--- src/rtl/dac_if_pkg.sv ---
// Shared DAC-side helpers: midscale constant and the per-channel code conversion
// from modulator sample codes to DAC pin data.
package dac_if_pkg;

  localparam int unsigned MaxW        = 32;
  localparam int unsigned DacWDefault = 10;
  localparam logic [DacWDefault-1:0] DAC_MID = {1'b1, {(DacWDefault - 1){1'b0}}};

  function automatic logic [MaxW-1:0] dac_mid(input int unsigned w);
    return MaxW'(1) << (w - 1);
  endfunction

  // Two's complement becomes offset binary by flipping the sign bit of a w-bit code.
  function automatic logic [MaxW-1:0] to_offset_bin(input logic [MaxW-1:0] code,
                                                    input int unsigned w,
                                                    input logic twos);
    logic [MaxW-1:0] r;
    r = code;
    if (twos) r[w-1] = ~r[w-1];
    return r;
  endfunction

  function automatic logic [MaxW-1:0] widen(input logic [MaxW-1:0] code,
                                            input int unsigned in_w,
                                            input int unsigned dac_w);
    return code << (dac_w - in_w);
  endfunction

endpackage

--- src/rtl/code_fifo2.sv ---
// Two-entry FIFO holding paired A/B sample codes between the handshake and the DAC tick.
module code_fifo2
  import dac_if_pkg::*;
#(
  parameter int unsigned Width = 16
) (
  input  logic             clk_i,
  input  logic             rst_ni,
  input  logic             push_i,
  input  logic             pop_i,
  input  logic [Width-1:0] wdata_i,
  output logic [Width-1:0] rdata_o,
  output logic [1:0]       count_o,
  output logic             empty_o,
  output logic             full_o
);

  logic [Width-1:0] entry0_q, entry0_d, entry1_q, entry1_d;
  logic             wr_ptr_q, wr_ptr_d, rd_ptr_q, rd_ptr_d;
  logic [1:0]       count_q, count_d;
  logic             do_push, do_pop;

  assign empty_o = (count_q == 2'd0);
  assign full_o  = (count_q == 2'd2);
  assign count_o = count_q;
  assign rdata_o = rd_ptr_q ? entry1_q : entry0_q;

  assign do_push = push_i && !full_o;
  assign do_pop  = pop_i && !empty_o;

  always_comb begin
    entry0_d = entry0_q;
    entry1_d = entry1_q;
    wr_ptr_d = wr_ptr_q;
    rd_ptr_d = rd_ptr_q;
    count_d  = count_q;
    if (do_push) begin
      if (wr_ptr_q) entry1_d = wdata_i;
      else          entry0_d = wdata_i;
      wr_ptr_d = ~wr_ptr_q;
    end
    if (do_pop) rd_ptr_d = ~rd_ptr_q;
    if (do_push && !do_pop)      count_d = count_q + 2'd1;
    else if (do_pop && !do_push) count_d = count_q - 2'd1;
  end

  always_ff @(posedge clk_i or negedge rst_ni) begin
    if (!rst_ni) begin
      entry0_q <= '0;
      entry1_q <= '0;
      wr_ptr_q <= 1'b0;
      rd_ptr_q <= 1'b0;
      count_q  <= 2'd0;
    end else begin
      entry0_q <= entry0_d;
      entry1_q <= entry1_d;
      wr_ptr_q <= wr_ptr_d;
      rd_ptr_q <= rd_ptr_d;
      count_q  <= count_d;
    end
  end

endmodule

--- src/rtl/dual_dac_writer.sv ---
// Dual-channel DAC writer: buffers A/B code pairs from the modulator and presents them
// to a parallel DAC at clk_DA/DIV together with a 50% duty DAC latch clock.
module dual_dac_writer
  import dac_if_pkg::*;
#(
  parameter int unsigned DIV       = 4,
  parameter int unsigned IN_W      = 8,
  parameter int unsigned DAC_W     = 10,
  parameter bit          TWOS_COMP = 1'b1
) (
  input  logic             clk_DA,
  input  logic             rst,
  input  logic [IN_W-1:0]  Acode_DA,
  input  logic [IN_W-1:0]  Bcode_DA,
  input  logic             code_valid,
  output logic             code_ready,
  output logic [DAC_W-1:0] Adata_out,
  output logic [DAC_W-1:0] Bdata_out,
  output logic             dac_clk,
  output logic             underrun,
  output logic [15:0]      underrun_cnt
);

  localparam int unsigned    CntW    = $clog2(DIV);
  localparam logic [CntW-1:0] CntLast = CntW'(DIV - 1);
  localparam logic [CntW-1:0] CntHalf = CntW'(DIV / 2);
  localparam logic [DAC_W-1:0] Mid    = DAC_W'(dac_mid(DAC_W));

  logic [CntW-1:0]   cnt_q, cnt_d;
  logic              tick;
  logic              dac_clk_q, dac_clk_d;
  logic              ready_q, ready_d;
  logic [DAC_W-1:0]  a_q, a_d, b_q, b_d;
  logic              underrun_q, underrun_d;
  logic [15:0]       underrun_cnt_q, underrun_cnt_d;

  logic              push, pop;
  logic [2*IN_W-1:0] fifo_rdata;
  logic [1:0]        fifo_count, fill_next;
  logic              fifo_empty, fifo_full;
  logic [IN_W-1:0]   a_code, b_code;
  logic [DAC_W-1:0]  a_conv, b_conv;

  assign tick  = (cnt_q == CntLast);
  assign cnt_d = tick ? '0 : cnt_q + CntW'(1);
  // Registering on cnt_d puts the rising edge DIV/2 cycles after the data update.
  assign dac_clk_d = (cnt_d >= CntHalf);

  assign push = code_valid && ready_q && !fifo_full;
  assign pop  = tick && !fifo_empty;

  code_fifo2 #(
    .Width (2 * IN_W)
  ) u_fifo (
    .clk_i   (clk_DA),
    .rst_ni  (rst),
    .push_i  (push),
    .pop_i   (pop),
    .wdata_i ({Acode_DA, Bcode_DA}),
    .rdata_o (fifo_rdata),
    .count_o (fifo_count),
    .empty_o (fifo_empty),
    .full_o  (fifo_full)
  );

  always_comb begin
    fill_next = fifo_count;
    if (push && !pop)      fill_next = fifo_count + 2'd1;
    else if (pop && !push) fill_next = fifo_count - 2'd1;
  end
  assign ready_d = (fill_next != 2'd2);

  assign {a_code, b_code} = fifo_rdata;
  assign a_conv = DAC_W'(widen(to_offset_bin(MaxW'(a_code), IN_W, TWOS_COMP), IN_W, DAC_W));
  assign b_conv = DAC_W'(widen(to_offset_bin(MaxW'(b_code), IN_W, TWOS_COMP), IN_W, DAC_W));

  always_comb begin
    a_d            = a_q;
    b_d            = b_q;
    underrun_d     = 1'b0;
    underrun_cnt_d = underrun_cnt_q;
    if (tick) begin
      if (!fifo_empty) begin
        a_d = a_conv;
        b_d = b_conv;
      end else begin
        underrun_d = 1'b1;
        if (underrun_cnt_q != 16'hFFFF) underrun_cnt_d = underrun_cnt_q + 16'd1;
      end
    end
  end

  always_ff @(posedge clk_DA or negedge rst) begin
    if (!rst) begin
      cnt_q          <= '0;
      dac_clk_q      <= 1'b0;
      ready_q        <= 1'b0;
      a_q            <= Mid;
      b_q            <= Mid;
      underrun_q     <= 1'b0;
      underrun_cnt_q <= 16'd0;
    end else begin
      cnt_q          <= cnt_d;
      dac_clk_q      <= dac_clk_d;
      ready_q        <= ready_d;
      a_q            <= a_d;
      b_q            <= b_d;
      underrun_q     <= underrun_d;
      underrun_cnt_q <= underrun_cnt_d;
    end
  end

  assign code_ready   = ready_q;
  assign Adata_out    = a_q;
  assign Bdata_out    = b_q;
  assign dac_clk      = dac_clk_q;
  assign underrun     = underrun_q;
  assign underrun_cnt = underrun_cnt_q;

endmodule

--- config.mk ---
export PLATFORM = asap7
export DESIGN_NAME = dual_dac_writer
export DESIGN_NICKNAME = d
export VERILOG_FILES = /design/src/rtl/dac_if_pkg.sv /design/src/rtl/code_fifo2.sv /design/src/rtl/dual_dac_writer.sv
export SDC_FILE = /design/constraint.sdc
export NUM_CORES = 1
export LEC_CHECK = 0
export BUFFER_PORTS_ARGS = -buffer_cell BUFx2_ASAP7_75t_R
export CAP_MARGIN = 20
export CORE_MARGIN = 0.5
export CORE_UTILIZATION = 43
export CORNER = BC
export DETAILED_ROUTE_END_ITERATION = 8
export SLEW_MARGIN = 20
export SYNTH_ARGS = -nofsm -noshare
export SYNTH_HDL_FRONTEND = slang
export SYNTH_SLANG_ARGS = --single-unit
export TNS_END_PERCENT = 50
--- constraint.sdc ---
# times in ps, capacitances in fF
create_clock -name clk_DA -period 530 [get_ports clk_DA]
set_input_delay 26.5 -clock clk_DA [delete_from_list [all_inputs] [get_ports clk_DA]]
set_output_delay 26.5 -clock clk_DA [all_outputs]
set_load 1 [all_outputs]
==> results of run 1 <==
worst max-delay path, stage by stage, from the launching register on:
cell         delay, ps
DFFASRHQNx1         57
INVx1               24
OA211x2             56
AND2x2              44
AO21x1              20
cells in the mapped netlist, drive strengths merged (3+ instances only):
| library cell | instances |
|---|---|
| DFFASRHQN | 72 |
| INV | 57 |
| AO21 | 32 |
| BUF | 22 |
| AOI21 | 20 |
| NAND2 | 20 |
| OA211 | 19 |
| OR3 | 19 |
| OA21 | 18 |
| OR4 | 13 |
| XNOR2 | 12 |
| NOR2 | 7 |
| OR5 | 4 |
| AND2 | 3 |
| AND4 | 3 |
through the flow:
step | instances | cell area (um^2) | worst slack (ps)
2_1_floorplan | 408 | 53.9 | 336
3_3_place_gp | 520 | 58.4 | 257
3_5_place_dp | 522 | 58.9 | 313
4_1_cts | 556 | 61.7 | 309
5_1_grt | 556 | 61.7 | 303
6_report | 556 | 61.7 | 310
cell families (layout without fill, tap and decap cells):
family,Yosys count,in the layout,synth area share
buf+inv,79,147,0.0829
compound gates,96,96,0.203
xor+xnor,13,13,0.0421
simple gates,72,72,0.131
other cells,2,76,0.00173
flops,72,72,0.539
final timing paths:
check / endpoint / slack (ps) / from
worst max register to register: u_fifo.entry0_q[1] / 310 / u_fifo.count_o[0]
worst min register to register: cnt_q[0] / 39 / cnt_q[0]
max in group asynchronous: u_fifo.entry0_q[5] / 433 / rst
worst max-delay path: u_fifo.entry0_q[1] / 310 / u_fifo.count_o[0]
worst min-delay path: u_fifo.entry0_q[2] / 4 / Bcode_DA[2]
min in group asynchronous: Bdata_out[8] / 10 / rst
registers in the layout (all words and copies together) (netlist names):
name,cells
u_fifo.entry0_q,16
code_ready,1
u_fifo.rd_ptr_q,1
u_fifo.wr_ptr_q,1
underrun,1
u_fifo.entry1_q,16
cnt_q,2
u_fifo.count_o,2
underrun_cnt,16
Bdata_out,8
Adata_out,8
power by group:
group	internal (W)	switching (W)	leakage [nW]
clock network	0.0000542	0.0000753	1.11
registers	0.000309	0.0000701	8.29
logic	0.000162	0.000146	17.9
layer usage:
metal | track usage | vias to the layer above | part of all wire
M1 | - | 1303 | -
M2 | 0.199 | 1928 | 0.40
M3 | 0.168 | 185 | 0.49
M4 | 0.0250 | 41 | 0.073
M5 | 0.0261 | 0 | 0.028
M6 | 0 | 0 | 0
M7 | 0 | - | 0
what timing repair did:
item / CTS / global route
hold buffers: 19 / 0
setup buffers: 0 / 0
hold endpoints to repair: 34 / 0
cell type report:
cell class,instances,area (um^2)
well taps,80,2.33
inverters,57,2.49
repair buffers,75,5.77
flip-flops and latches,72,27.3
clock buffers,10,1.09
clock inverters,5,0.394
tie cells,76,3.32
multi-input cells,181,19.0
fillers,630,54.9
==> results.ini, run 1 <==
[global_routing]
overflow=0
grt_usage=0.0847
grt_pass1_vias=3174
grt_pass1_wl_mm=1.50
grt_max_degree=53

[sta]
slew_headroom=0.354
min_period_over_period=0.415
setup_viol=0
finalHoldViolCount=0
period_minus_slack_ps=220
fmax_ghz=4.55
holdWs_ps=4.01
worst_slew_pin_slew_ps=207
skew_ps=2.89
finalSetupTns_ps=0
rsz0062_at_grt=no
maxSlewViolCount=0

[cts]
cts_tree=done
cts.sinks=72
clk_pin_slew_ps=18
clockBufferDepth=2
cts_buffers=9
insertion_delay_ps=47
cts_resized=0
cts.root.buffer_cell=BUFx4
cts_max_level=3

[layout]
postLayoutCoreUtil=0.529
fin_nets=491
final_cell_mix=DFFASRHQNx1, TIEHIx1, BUFx2
area_growth_pct=22.0
drive_above_1_share=0.303
antennaDiodeCount=0

[floorplan]
fp-row-count=40
core_um2=117
start_util=0.434
io_pins=58
dieArea_um2=140
die_h_um=11.9
die_w_um=11.9

[route]
wl_m3_um=443
firstDrtPassIters=2
via_per_inst=6.22
postRouteAntennaNets=0
drc_errors=0
drt-total-wl_um=900
wl_m4_um=66
drt_iter0_drc=95
wl_m2_um=364
wl_per_cell_um=1.62
vias=3457

[run]
maxCapViolCount=0

[status]
status=finished, final reports clean

[pwr]
power_density_mw_per_mm2=13200
finalPower_w=0.000817
irDropWorstVdd_uv=5670
p_leak_nw=27.3

[synthesis]
synth_seq_cells=72
synth_largest_area_cell=DFFASRHQNx1
ys_types=29
synth-main-ff-cell=DFFASRHQNx1
netlist.area_leader.share=0.539
synth_cells=334
avgSynthCellArea_um2=0.152
synth_area_leaders=DFFASRHQNx1, AO21x1, INVx1, AOI21x1, OA211x2
yosysSeqAreaShare=0.539
synthArstFlopShare=1.00
yosys_warnings=1
syn_area_um2=50.6

[critical_path]
crit_type=register to register
endpoint_kind=register
required_ps=563
ff2ff_path_depth=4
cp.arrival_ps=253
cp_max_fo=19
critPathLaunchType=register

[placement]
dp_hpwl_um=591
port_buffers=53
place.gp.congestion=0.520

[min_path]
min_path_type=input pin to register
whs_path_depth=3

No activity file was read; power rests on OpenSTA's default activity.
==> run 2, diff against run 1 <==
Settings changed: ABC_AREA set to 1.
Clock period 530 ps to 230 ps, I/O delays scaled along.
==> run 2 against run 1 <==
Non-clock buffer count grew 38; area after synthesis increased by 8.4%; sequential share of layout area fell by 4.8 points; clock-buffer cell count grew 1; utilization increased by 2.8 points; routed wire length increased by 6.7%; global-route usage shrank 0.15 points.
==> results.ini, run 2 <==
[layout]
antennaDiodeCount=0  ; unchanged
drive_above_1_share=0.330  ; was 0.303
area_growth_pct=26.4  ; was 22.0%
final_area_um2=69.3  ; was 61.7 um^2
final_cell_mix=BUFx2, DFFASRHQNx1, TIEHIx1  ; was DFFASRHQNx1, TIEHIx1, BUFx2
fin_nets=586  ; was 491
mostFrequentLayoutCell=BUFx2

[floorplan]
io_pins=58  ; unchanged
die_w_um=12.3  ; was 11.9 um
core_um2=124  ; was 117 um^2
die_h_um=12.3  ; was 11.9 um
start_util=0.441  ; was 0.434
dieArea_um2=151  ; was 140 um^2
fp-row-count=41  ; was 40

[sta]
final.setup.worst_slack_ps=15.9  ; was 310 ps
skew_ps=2.98  ; was 2.89 ps
holdWs_ps=2.22  ; was 4.01 ps
period_minus_slack_ps=214  ; was 220 ps
finalHoldViolCount=0  ; unchanged
setup_viol=0  ; unchanged
rsz0062_at_grt=no  ; unchanged
finalSetupTns_ps=0  ; unchanged
worst_slew_pin_slew_ps=95.6  ; was 207 ps
min_period_over_period=0.931  ; was 0.415
slew_headroom=0.701  ; was 0.354
maxSlewViolCount=0  ; unchanged
fmax_ghz=4.67  ; was 4.55 GHz

[route]
firstDrtPassIters=2  ; unchanged
via_per_inst=5.66  ; was 6.22
drc_errors=0  ; unchanged
wl_m2_um=404  ; was 364 um
wl_m4_um=68  ; was 66 um
drt-total-wl_um=960  ; was 900 um
drt_iter0_drc=57  ; was 95
vias=3702  ; was 3457
wl_per_cell_um=1.47  ; was 1.62 um
wl_m3_um=451  ; was 443 um
postRouteAntennaNets=0  ; unchanged

[synthesis]
synth.most_common_cell=DFFASRHQNx1  ; unchanged
synth_common_cells=DFFASRHQNx1, INVx1, NOR2x1  ; was DFFASRHQNx1, INVx1, AO21x1
synthAdderAreaFrac=0  ; unchanged
yosys.area_share.simple=0.229  ; was 0.131
synth_comb_area_leader=simple AND/OR/NAND/NOR gates  ; was compound AO/OA/AOI/OAI gates
synth_area_leaders=DFFASRHQNx1, NOR2x1, AO21x1, NAND2x1, XOR2x2  ; was DFFASRHQNx1, AO21x1, INVx1, AOI21x1, OA211x2
synth-compound-area-share=0.142  ; was 0.203
synth_seq_cells=72  ; unchanged
synth-main-ff-cell=DFFASRHQNx1  ; unchanged
yosys_warnings=1  ; unchanged
synth_xor_area_frac=0.0526  ; was 0.0421
yosysSeqAreaShare=0.497  ; was 0.539
synth_cells=388  ; was 334
ys_types=23  ; was 29
syn_area_um2=54.9  ; was 50.6 um^2
synth_largest_area_cell=DFFASRHQNx1  ; unchanged
avgSynthCellArea_um2=0.141  ; was 0.152 um^2
synthArstFlopShare=1.00  ; unchanged
netlist.area_leader.share=0.497  ; was 0.539

[cts]
clockBufferDepth=2  ; unchanged
clk_pin_slew_ps=19  ; was 18 ps
cts.root.buffer_cell=BUFx4  ; unchanged
insertion_delay_ps=48  ; was 47 ps
cts_resized=0  ; unchanged
cts_tree=done  ; unchanged
cts_max_level=3  ; unchanged
cts.sinks=72  ; unchanged
cts_buffers=9  ; unchanged

[pwr]
p_clk_frac=0.170  ; was 0.159
irDropWorstVdd_uv=13700  ; was 5670 uV
p_leak_nw=32.9  ; was 27.3 nW
intPower_w=0.00133  ; was 0.000525 W
power_density_mw_per_mm2=29800  ; was 13200 mW/mm^2
p_comb_frac=0.438  ; was 0.377
p_sw_w=0.000736  ; was 0.000292 W
p_seq_frac=0.392  ; was 0.464
p_sw_frac=0.356  ; was 0.357

[global_routing]
grt_max_degree=29  ; was 53
grt_pass1_vias=3444  ; was 3174
overflow=0  ; unchanged
grt_pass1_wl_mm=1.57  ; was 1.50 mm
grt_usage=0.0831  ; was 0.0847

[status]
status=finished, final reports clean  ; unchanged

[critical_path]
endpoint_kind=register  ; unchanged
r2r_start=u_fifo.count_o[0]  ; unchanged
cp.arrival_ps=249  ; was 253 ps
crit_type=register to register  ; unchanged
ff2ff_path_depth=7  ; was 4
required_ps=265  ; was 563 ps
endpoint=u_fifo.entry0_q[6]  ; was u_fifo.entry0_q[1]
rrSetupSlack_ps=16  ; was 310 ps
cp-startpoint=u_fifo.count_o[0]  ; unchanged
cp_max_fo=22  ; was 19
r2r-end=u_fifo.entry0_q[6]  ; was u_fifo.entry0_q[1]
critPathLaunchType=register  ; unchanged

[placement]
post_dp_cell_area_um2=63.9  ; was 58.9 um^2
dp_hpwl_um=676  ; was 591 um
place.gp.congestion=0.503  ; was 0.520
port_buffers=53  ; unchanged
dp_slack_ps=23.1  ; was 313 ps

[min_path]
min_path_type=input pin to register  ; unchanged

[run]
maxCapViolCount=0  ; unchanged

-- run 2: cell count changes after synthesis, sizes merged, moves of 15 or more --
| cell | delta |
|---|---|
| NOR2 | +50 |
| NAND2 | +32 |
| OA211 | -19 |
| OR3 | -19 |
| AND3 | +18 |
| AOI21 | -17 |
| AO21 | +16 |
| XOR2 | +15 |
-- run 2: power by group through the flow --
| stage | logic [W] | clock network [W] | registers (W) |
|---|---|---|---|
| 2_1_floorplan | 0.000716 | 0 | 0.000814 |
| 3_3_place_gp | 0.000867 | 0 | 0.000823 |
| 3_5_place_dp | 0.000871 | 0 | 0.000826 |
| 4_1_cts | 0.000909 | 0.000358 | 0.000813 |
| 5_1_grt | 0.000954 | 0.000373 | 0.000822 |
| 6_report | 0.000905 | 0.000352 | 0.000811 |
-- run 2: cells by family (layout without fill, tap and decap cells) --
kind of cell              Yosys count  after routing
and+or+nand+nor                   136            136
AOI/OAI and AO/OA                  81             81
buffers and inverters              79            189
DFF                                72             72
xor gates and xnor gates           18             18
other                               2             76
-- run 2: per-stage QoR --
step	power (W)	instances	util
floorplan	0.00153	462	-
global placement	0.00169	589	0.514
global route	0.00215	654	0.558
finish	0.00207	654	0.558
detailed placement	0.00170	589	0.514
CTS	0.00208	648	0.554
-- run 2: worst max-delay path, cell delays in order, from the launching register on --
cell         delay [ps]
DFFASRHQNx1          56
INVx1                16
OA21x2               33
NAND2x1              12
BUFx3                30
NAND2x1              15
OA21x2               17
BUFx2                12
-- run 2: how the worst min path moves through the flow --
stage | depth (start not counted) | startpoint | to | slack [ps]
6_report | 4 | Bcode_DA[5] | u_fifo.entry0_q[5] | 2
5_1_grt | 4 | Bcode_DA[5] | u_fifo.entry0_q[5] | 0.1
4_1_cts | 4 | Bcode_DA[5] | u_fifo.entry0_q[5] | 0.1
3_5_place_dp | 2 | Acode_DA[3] | u_fifo.entry0_q[11] | 29
3_3_place_gp | 2 | Acode_DA[6] | u_fifo.entry0_q[14] | 29
2_1_floorplan | 0 | rst | Adata_out[9] | -14
-- run 2: repair_timing --
| item | in CTS | in global routing |
|---|---|---|
| setup endpoints to repair | 0 | 0 |
| hold buffers | 43 | 6 |
| hold endpoints to repair | 62 | 6 |
| setup buffers | 0 | 0 |
-- run 2: layer usage --
| layer | share of wire | global-route usage | up-vias |
|---|---|---|---|
| M1 | - | - | 1471 |
| M2 | 0.42 | 0.198 | 2029 |
| M3 | 0.47 | 0.156 | 155 |
| M4 | 0.071 | 0.0221 | 47 |
| M5 | 0.036 | 0.0358 | 0 |
| M6 | 0 | 0 | 0 |
| M7 | 0 | 0 | - |
-- run 2: area by class of cell --
| cell class | instances | area [um^2] |
|---|---|---|
| tap | 82 | 2.39 |
| sequential | 72 | 27.3 |
| multi-input combinational | 235 | 23.2 |
| timing repair buffer | 113 | 8.57 |
| clock inverter | 5 | 0.452 |
| fill | 718 | 55.0 |
| tie | 76 | 3.32 |
| inverter | 60 | 2.68 |
| clock buffer | 11 | 1.39 |
==> run 3, diff against run 2 <==
Settings changed: RECOVER_POWER set to 100.
==> run 3 against run 2 <==
Fmax is 0.58% higher; critical path depth unchanged; register-to-register slack hardly changed; critical endpoint unchanged; routed wire length decreased by 0.21%; combinational power fell by 0.4%; largest cell class unchanged; die area is the same; final area shrank 0.42%; critical path type unchanged.
==> results.ini, run 3 (same netlist as run 2, synthesis figures left out) <==
[floorplan]
die_h_um=12.3  ; unchanged
fp-row-count=41  ; unchanged
die_w_um=12.3  ; unchanged
start_util=0.441  ; unchanged
io_pins=58  ; unchanged
core_um2=124  ; unchanged
dieArea_um2=151  ; unchanged

[critical_path]
ff2ff_path_depth=7  ; unchanged
cp_max_fo=22  ; unchanged
cpMaxStageDelayCell=DFFASRHQNx1  ; unchanged
critPathLaunchType=register  ; unchanged
crit_cells=7  ; unchanged
required_ps=265  ; about the same
rrSetupSlack_ps=17  ; was 16 ps
critPathMaxStageDelay_ps=56  ; about the same
r2r-end=u_fifo.entry0_q[6]  ; unchanged
worstPathCellList=INVx1 > OA21x2 > NAND2x1 > BUFx3 > NAND2x1 > OA21x2 > BUFx2  ; unchanged
crit_type=register to register  ; unchanged
cp.arrival_ps=248  ; was 249 ps
critPathTopFamily=buffers and inverters  ; unchanged
r2r_start=u_fifo.count_o[0]  ; unchanged
endpoint_kind=register  ; unchanged
critPathBufInv=3  ; unchanged

[route]
vias=3699  ; was 3702
wl_per_cell_um=1.46  ; was 1.47 um
drt_iter0_drc=49  ; was 57
firstDrtPassIters=2  ; unchanged
via_per_inst=5.66  ; about the same
drc_errors=0  ; unchanged
postRouteAntennaNets=0  ; unchanged
drt-total-wl_um=958  ; was 960 um

[cts]
cts_buffers=9  ; unchanged
cts_tree=done  ; unchanged
postCtsSetupBuffers=0  ; unchanged
clockBufferDepth=2  ; unchanged
insertion_delay_ps=48  ; about the same
cts.root.buffer_cell=BUFx4  ; unchanged
cts_max_level=3  ; unchanged
clk_pin_slew_ps=19  ; about the same
cts.sinks=72  ; unchanged

[layout]
mostFrequentLayoutCell=BUFx2  ; unchanged
stdcell_count=654  ; unchanged
antennaDiodeCount=0  ; unchanged
area_growth_pct=25.8  ; was 26.4%
drive_above_1_share=0.325  ; was 0.330
fin_nets=586  ; unchanged
final_cell_mix=BUFx2, DFFASRHQNx1, TIEHIx1  ; unchanged

[sta]
skew_ps=2.94  ; was 2.98 ps
setup_viol=0  ; unchanged
finalHoldViolCount=0  ; unchanged
slew_headroom=0.696  ; was 0.701
rsz0062_at_grt=no  ; unchanged
finalSetupTns_ps=0  ; unchanged
maxSlewViolCount=0  ; unchanged
period_minus_slack_ps=213  ; was 214 ps
fmax_ghz=4.70  ; was 4.67 GHz
holdWs_ps=2.25  ; was 2.22 ps
worst_slew_pin_slew_ps=97.3  ; was 95.6 ps
min_period_over_period=0.926  ; was 0.931

[global_routing]
grt_pass1_wl_mm=1.57  ; unchanged
grt_max_degree=29  ; unchanged
overflow=0  ; unchanged
grt_pass1_vias=3444  ; unchanged
grt_usage=0.0831  ; unchanged

[min_path]
min-delay-start=Bcode_DA[5]  ; unchanged
whs_path_depth=4  ; unchanged
whs_endpoint=u_fifo.entry0_q[5]  ; unchanged
min_path_type=input pin to register  ; unchanged

[pwr]
finalPower_w=0.00206  ; was 0.00207 W
irDropWorstVdd_uv=13600  ; was 13700 uV
p_leak_nw=32.4  ; was 32.9 nW
power_density_mw_per_mm2=29900  ; was 29800 mW/mm^2

[placement]
placedCellCount=589  ; unchanged
place.gp.congestion=0.503  ; unchanged
port_buffers=53  ; unchanged
dp_hpwl_um=676  ; unchanged

[status]
status=finished, final reports clean  ; unchanged

[run]
maxCapViolCount=0  ; unchanged

[run 3: cell types whose count changed in the layout (fill, tap and decap cells not counted), moves of 2 or more]
cell / before / now
BUFx3: 8 / 4
BUFx2: 102 / 108
INVx2: 2 / 0
BUFx6f: 3 / 1
INVx1: 57 / 59
[run 3: worst reg2reg max path: cells and delay by family (launching register included)]
family	cells	stage delay [ps]
buf+inv	3	59
flops	1	56
compound gates	2	49
simple gates	2	37
[run 3: report_power, final]
group,switching [W],internal [W]
sequential,0.000108,0.000703
clock,0.000185,0.000166
combinational,0.000440,0.000460
[run 3: worst max path at each step]
stage	startpoint	end	slack, ps
finish	u_fifo.count_o[0]	u_fifo.entry0_q[6]	17
global placement	underrun_cnt[0]	underrun_cnt[2]	27
global route	underrun_cnt[0]	underrun_cnt[1]	10
detailed placement	underrun_cnt[0]	underrun_cnt[2]	23
CTS	u_fifo.count_o[0]	u_fifo.entry0_q[12]	19
floorplan	underrun_cnt[0]	underrun_cnt[10]	41
[run 3: cell type report]
type	instances	area (um^2)
Inverter	60	2.65
Sequential cell	72	27.3
Fill cell	725	55.3
Tie cell	76	3.32
Tap cell	82	2.39
Timing Repair Buffer	113	8.37
Multi-Input combinational cell	235	23.2
Clock inverter	5	0.452
Clock buffer	11	1.39
[run 3: per-layer routing]
| layer | vias to the layer above | wire (um) | GRT usage |
|---|---|---|---|
| M4 | 47 | 69 | 0.0221 |
| M3 | 159 | 449 | 0.156 |
| M5 | 0 | 35 | 0.0358 |
| M1 | 1471 | - | - |
| M6 | 0 | 0 | 0 |
| M2 | 2022 | 404 | 0.198 |
| M7 | - | 0 | 0 |
[run 3: what timing repair did]
item / in CTS / in global routing
hold endpoints to repair: 62 / 6
resized for setup: 0 / 0
setup endpoints to repair: 0 / 0
hold buffers: 43 / 6
[run 3: metrics by stage]
stage | setup slack [ps] | util | area, um^2
floorplan | 40.9 | - | 58.1
detailed placement | 23.1 | 0.514 | 63.9
CTS | 18.7 | 0.554 | 68.9
global route | 9.69 | 0.555 | 69.1
finish | 17.1 | 0.555 | 69.1
global placement | 26.7 | 0.514 | 63.9
